==> config.mk <==
export PLATFORM = ihp-sg13g2
export DESIGN_NAME = pkt_framer
export DESIGN_NICKNAME = d
export VERILOG_FILES = /design/src/rtl/pkt_framer.sv
export SDC_FILE = /design/constraint.sdc
export NUM_CORES = 1
export LEC_CHECK = 0
export ABC_AREA = 1
export BUFFER_PORTS_ARGS = -buffer_cell sg13g2_buf_2
export CAP_MARGIN = 20
export CORE_AREA = 35 35 98 101
export DETAILED_ROUTE_END_ITERATION = 10
export DIE_AREA = 0 0 133 136
export MAX_ROUTING_LAYER = Metal4
export PLACE_DENSITY = 0.73
export SYNTH_ARGS = -nofsm -noshare
export SYNTH_HDL_FRONTEND = slang
export SYNTH_SLANG_ARGS = --single-unit
==> constraint.sdc <==
create_clock -name clk -period 0.9 [get_ports clk]
set_input_delay 0.18 -clock clk [delete_from_list [all_inputs] [get_ports clk]]
set_output_delay 0.18 -clock clk [all_outputs]
set_load 0.02 [all_outputs]
==> src/rtl/pkt_framer.sv <==
// ---------------------------------------------------------------------------
// pkt_framer
//   Wraps a run of payload words into a framed packet: one header word,
//   exactly `len` payload words pulled from a valid/ready source, then one
//   tail word. Back-to-back packets are supported: a start seen during the
//   tail cycle launches the next header on the very next cycle.
//
// Optional feature macro: PKT_FRAMER_CHKSUM_EN
//   defined   -> the tail word carries the XOR of all payload words
//                (0 for an empty packet).
//   undefined -> the tail word is 0 and no checksum register exists.
//
// Ports
//   reset_n   in   1        async active-low reset
//   clk       in   1        rising-edge clock
//   start     in   1        packet request (honoured in IDLE and TAIL)
//   len       in   LEN_W    payload word count, captured with start
//   hdr       in   DATA_W   header word, captured with start
//   src_valid in   1        payload source has a word
//   src_data  in   DATA_W   payload word
//   src_ready out  1        payload word is accepted this cycle (comb)
//   valid     out  1        output word valid (registered)
//   head      out  1        output word is the header (registered)
//   tail      out  1        output word is the tail (registered)
//   data      out  DATA_W   output word (registered)
//   busy      out  1        framer is not idle
// ---------------------------------------------------------------------------
module pkt_framer #(
    parameter int DATA_W = 8,
    parameter int LEN_W  = 4
) (
    input  logic              reset_n,
    input  logic              clk,
    input  logic              start,
    input  logic [LEN_W-1:0]  len,
    input  logic [DATA_W-1:0] hdr,
    input  logic              src_valid,
    input  logic [DATA_W-1:0] src_data,
    output logic              src_ready,
    output logic              valid,
    output logic              head,
    output logic              tail,
    output logic [DATA_W-1:0] data,
    output logic              busy
);

    // The state names the type of word currently on the output.
    typedef enum logic [1:0] {
        IDLE = 2'b00,
        HEAD = 2'b01,
        DATA = 2'b10,
        TAIL = 2'b11
    } state_e;

    state_e              state_q, state_d;
    logic [LEN_W-1:0]    count_q, count_d;
    logic                valid_q, valid_d;
    logic                head_q,  head_d;
    logic                tail_q,  tail_d;
    logic [DATA_W-1:0]   data_q,  data_d;
    logic [DATA_W-1:0]   tail_word;
    logic                in_body;
    logic                cnt_nz;

`ifdef PKT_FRAMER_CHKSUM_EN
    logic [DATA_W-1:0]   chk_q, chk_d;
    assign tail_word = chk_q;
`else
    assign tail_word = '0;
`endif

    // HEAD and DATA both pull payload; the header cycle already counts as
    // a pull opportunity, so a ready source streams with no bubble.
    assign in_body   = (state_q == HEAD) || (state_q == DATA);
    assign cnt_nz    = (count_q != '0);
    assign src_ready = in_body && cnt_nz;

    assign valid = valid_q;
    assign head  = head_q;
    assign tail  = tail_q;
    assign data  = data_q;
    assign busy  = (state_q != IDLE);

    // ------------------------------------------------------------------
    // State and output registers
    // ------------------------------------------------------------------
    always_ff @(posedge clk or negedge reset_n) begin
        if (!reset_n) begin
            state_q <= IDLE;
            count_q <= '0;
            valid_q <= 1'b0;
            head_q  <= 1'b0;
            tail_q  <= 1'b0;
            data_q  <= '0;
        end else begin
            state_q <= state_d;
            count_q <= count_d;
            valid_q <= valid_d;
            head_q  <= head_d;
            tail_q  <= tail_d;
            data_q  <= data_d;
        end
    end

`ifdef PKT_FRAMER_CHKSUM_EN
    always_ff @(posedge clk or negedge reset_n) begin
        if (!reset_n) begin
            chk_q <= '0;
        end else begin
            chk_q <= chk_d;
        end
    end
`endif

    // ------------------------------------------------------------------
    // Next-state / next-output logic
    // ------------------------------------------------------------------
    always_comb begin
        state_d = state_q;
        count_d = count_q;
        valid_d = 1'b0;
        head_d  = 1'b0;
        tail_d  = 1'b0;
        data_d  = data_q;      // data holds through gaps and idle
`ifdef PKT_FRAMER_CHKSUM_EN
        chk_d   = chk_q;
`endif

        unique case (state_q)
            IDLE, TAIL: begin
                // TAIL behaves like IDLE for start so packets can abut.
                if (start) begin
                    state_d = HEAD;
                    count_d = len;
                    valid_d = 1'b1;
                    head_d  = 1'b1;
                    data_d  = hdr;
`ifdef PKT_FRAMER_CHKSUM_EN
                    chk_d   = '0;
`endif
                end else begin
                    state_d = IDLE;
                end
            end

            HEAD, DATA: begin
                // start is deliberately not looked at here.
                if (!cnt_nz) begin
                    // All payload taken (or none requested): emit tail.
                    state_d = TAIL;
                    valid_d = 1'b1;
                    tail_d  = 1'b1;
                    data_d  = tail_word;
                end else if (src_valid) begin
                    state_d = DATA;
                    count_d = count_q - LEN_W'(1);
                    valid_d = 1'b1;
                    data_d  = src_data;
`ifdef PKT_FRAMER_CHKSUM_EN
                    chk_d   = chk_q ^ src_data;
`endif
                end else begin
                    // Source stalled: bubble on the output, data holds.
                    state_d = DATA;
                end
            end

            default: begin
                state_d = IDLE;
            end
        endcase
    end

endmodule

### Word-level counts from Yosys, hierarchy flattened

Index checks and enable logic that the tools add are counted.

| cells by class | value |
|---|---|
| add/sub/neg operators | 1 |
| multiply operators | 0 |
| div/mod/pow operators | 0 |
| magnitude comparators | 0 |
| eq/ne operators | 7 |
| shift operators | 0 |
| muxes and demuxes | 18 |
| bitwise operators | 0 |
| reduce and logical (&&, ||, !) cells | 9 |

Operators with widths:

| operator | number |
|---|---|
| $mux W8 | 3 |
| $pmux W8 S2 | 1 |
| $mux W4 | 3 |
| $mux W1 | 8 |
| $pmux W4 S2 | 1 |
| $ne A2 B2 Y1 const B | 3 |
| $eq A2 B2 Y1 const B | 2 |
| $pmux W2 S2 | 1 |
| $reduce_bool A4 Y1 | 1 |
| $reduce_or A2 Y1 | 2 |
| $sub A4 B1 Y4 const B | 1 |
| $ne A3 B3 Y1 const B | 1 |
| $reduce_and A3 Y1 | 1 |
| $eq A2 B1 Y1 const B | 1 |
| $logic_not A2 Y1 | 1 |
| $pmux W1 S2 | 1 |
| $reduce_and A2 Y1 | 1 |
| $reduce_bool A2 Y1 | 1 |
| $logic_and A1 B1 Y1 | 1 |
| $logic_or A1 B1 Y1 | 1 |

| storage, ports and cells | value |
|---|---|
| flip-flop bits (word level) | 17 |
| latch bits | 0 |
| bits in writable memories | 0 |
| ROM bits | 0 |
| input port bits | 24 |
| memories | 0 |

### Depth between registers and ports, before layout

| depth | value |
|---|---|
| depth after elaboration | 4 |
| mapped depth | 8 |
| depth with buffers taken out | 7 |

### Worst setup path after synthesis

OpenSTA, ideal clock, no wires.

| path | value |
|---|---|
| kind | register to register |
| start point | register state_q[1] |
| end point | register data_q[1] (netlist: data[1]) |
| library setup time | 119 ps |
| data arrival time | 777 ps |
| data required time | 781 ps |
| setup slack | 4 ps |
| cell stages (with the launch flop) | 7 |
| buffers on the path | 1 |
| clock period less this slack | 896 ps |
| path through | dfrbpq_1 xor2_1 buf_2 nand3_1 nand2_1 nand2_1 nand2_1 |

| on the way | value |
|---|---|
| cells in the longest elaborated chain, start to end | 4 |
| elaborated cells on any way between the ends | 10 |
| classes of those cells | 5 x eq/ne; 1 x mux; 4 x reduce/logical |

Ends and longest elaborated chain:

| what | RTL line | text |
|---|---|---|
| start, declared | 55 | `state_e state_q, state_d;` |
| start signal, assigned | 96 | `state_q <= state_d;` |
| $eq A2 B1 Y1 (tied with other cells) | 129 | `unique case (state_q)` |
| $reduce_or A2 Y1 | 129 |  |
| $ne A3 B3 Y1 (no source line) / $ne A2 B2 Y1 (equally long branches) | - |  |
| $reduce_and A2 Y1 (no source line) | - |  |
| end signal, assigned | 101 | `data_q <= data_d;` |
| end, declared | 60 | `logic [DATA_W-1:0] data_q, data_d;` |

Several ways; a longest one is shown, not always the timed one.
A chain may end at the register's enable or synchronous reset.

### Worst setup path after layout

| path | value |
|---|---|
| start point | register state_q[0] |
| end point | output src_ready |

| on the way | value |
|---|---|
| cells in the longest elaborated chain, start to end | 3 |
| elaborated cells on any way between the ends | 4 |
| classes of those cells | 2 x eq/ne; 2 x reduce/logical |

Ends and longest elaborated chain:

| what | RTL line | text |
|---|---|---|
| $eq A2 B1 Y1 / $eq A2 B2 Y1 (equally long branches) | 74 | `assign in_body = (state_q == HEAD) \|\| (state_q == DATA);` |
| $logic_or A1 B1 Y1 (*) | 74 |  |
| $logic_and A1 B1 Y1 (*) | 76 | `assign src_ready = in_body && cnt_nz;` |
| end, declared | 39 | `output logic src_ready,` |

Mark *: on every way between the ends. The rest lies on a longest branch, timed or not.

==> impl_metrics.json <==
{
  "status": "complete, but fails checks",
  "violations": "negative setup slack",
  "rr_worst_depth": 9,
  "hp-start": "start",
  "portBuffers": 36,
  "hold_end": "head",
  "use_metal3_pct": 5.32,
  "drc": 0,
  "rsz0062_at_grt": "yes",
  "gp_congestion": 0.620,
  "grt_use_metal2_pct": 9.84,
  "max_freq_mhz": 955,
  "die_h_um": 136,
  "antenna_found_initial": 0,
  "fin_nets": 217,
  "regToRegEndpoint": "data[0]",
  "clock_latency_ps": 190,
  "clock-skew-final_ps": 9.05,
  "grt_usage_pct": 5.07,
  "initial_utilization_pct": 43.5,
  "syn_area_um2": 1650,
  "hp-class": "primary input to flop",
  "path_class": "flop to primary output",
  "grt_max_degree": 9,
  "layout_setup_ws_ps": -148,
  "ant_nets": 0,
  "drv_cap": 0,
  "routed_via_density": 5.08,
  "clockBufferDepth": 2,
  "worst_slew_pin_slew_ps": 198,
  "startpoint_type": "flop",
  "die_w_um": 133,
  "muxShareOfSynthArea_pct": 0,
  "dieArea_um2": 18100,
  "antenna_cells": 0,
  "grt_pass1_wl_mm": 6.93,
  "dpl.cell_count": 174,
  "wl_mm": 4.77,
  "drt_iter0_markers": 74,
  "grt_pass1_vias": 979,
  "synth-xor-area-share_pct": 2.63,
  "use_metal4_pct": 0,
  "post-route-period-util_pct": 116,
  "hold_ws_ps": 165,
  "syn_inst": 118,
  "overflow": 0,
  "r2r_setup_slack_ps": -140,
  "synth-simple-area-share_pct": 39.4,
  "syn_nets": 142,
  "cts_inserted_buffers": 5,
  "finalHoldViolCount": 0,
  "critPathMaxFanout": 2,
  "finalSetupViolCount": 15,
  "drv_fanout": 0,
  "htree_levels": 2,
  "grt-busiest-layer": "Metal2",
  "worstPathRequired_ps": 720,
  "cts_tree": "built",
  "hold_depth": 3,
  "synth.avg_cell_area_um2": 14.0,
  "min_period_ps": 1050,
  "coreArea_um2": 3800,
  "yosysWarningCount": 1,
  "ioPinCount": 37,
  "clk_pin_slew_ps": 60,
  "wl_per_cell_um": 24.6,
  "dp_hpwl_mm": 3.77,
  "cp.arrival_ps": 870,
  "cts_root_buffer": "buf_2",
  "ys_ff_latch": 17,
  "drt-pass1-iter-count": 4,
  "synth-compound-area-share_pct": 2.74,
  "relSlewSlack_pct": 92.1,
  "fin_cells": 194,
  "clock_sinks": 17,
  "synth_comb_area_leader": "simple AND/OR/NAND/NOR gates",
  "rows": 16,
  "seq_area_frac_synth_pct": 50.4,
  "synth_cell_types": 15,
  "layout-drive-gt1-share_pct": 35.1,
  "drv_slew": 0,
  "cts_hold_buf": 0,
  "syn2layout_area_growth_pct": 47.7,
  "tapCellCount": 0,
  "crit_path_end_kind": "primary output",
  "vias": 985,
  "setup_tns_ps": -1600,
  "reg2reg_from": "count_q[0]"
}
[kinds of logic (layout without fill, tap and decap cells)]
kind of cell	after synthesis	count (layout)
buffers and inverters	12	88
and+or+nand+nor	81	81
xor gates and xnor gates	3	3
DFF	17	17
AOI/OAI and AO/OA	5	5
[layout make-up]
class / instances / area, um2
Inverter: 7 / 41.7
Clock inverter: 3 / 16.3
Timing Repair Buffer: 73 / 749
Clock buffer: 5 / 45.4
Fill cell: 202 / 1360
Multi-Input combinational cell: 89 / 751
Sequential cell: 17 / 838
[state kept, by name, indices dropped and copies added, names as in the netlist]
signal   flops
head         1
data         8
valid        1
count_q      4
tail         1
state_q      2
[how the worst max path moves through the flow]
stage                     from         end  cells past startpoint
finish              state_q[0]   src_ready                      5
global route        state_q[1]     data[0]                      7
CTS                 state_q[0]   src_ready                      5
detailed placement  state_q[1]     data[6]                      7
global placement    count_q[0]  count_q[2]                      7
floorplan           state_q[1]     data[1]                      6
[cells in the mapped netlist, drive strengths merged]
cell    count  share of area, %
xor2        1              0.88
inv         7               2.3
xnor2       2               1.8
buf         5               2.5
or2         1              0.55
nor2        4               2.2
dfrbpq     17                50
o21ai       5               2.7
nand3      23                13
nand2b      1              0.55
nor2b       2               1.1
nand2      50                22
[routing by layer]
layer,up-vias,routed length [um]
Metal5,-,0
Metal4,0,117
Metal3,21,1900
Metal2,425,2750
Metal1,539,-
[what timing repair did]
item,4_1_cts,5_1_grt
resized for setup,8,7
setup buffers,11,3
setup endpoints to repair,13,16
pin swaps,11,10
[worst max-delay path: stages, from the launching register on]
cell and delay, ps:
dfrbpq_2 200, xor2_1 170, buf_8 120, nand2_2 70, inv_2 40, buf_8 70
[layout by cell type, fill, tap and decap left out, types with 2 or more instances in the layout]
cell type,instances
inv_1,8
buf_8,8
nor2b_1,2
dfrbpq_2,3
nor2_2,3
dfrbpq_1,14
nand3_1,23
buf_1,22
inv_2,2
buf_2,46
o21ai_1,5
buf_4,2
nand2_2,4
nand2_1,46
xnor2_1,2
[metrics by stage]
step                setup slack [ps]  util [%]  instance area (um2)
detailed placement             -54.6      58.4                 2220
CTS                             -137      63.1                 2400
floorplan                       4.05         -                 1650
global placement               -30.7      58.4                 2220
finish                          -148      64.2                 2440
global route                    -228      64.2                 2440
Power is not shown: default switching activity piles up to over one toggle a cycle in this logic, so the estimate is an artifact.
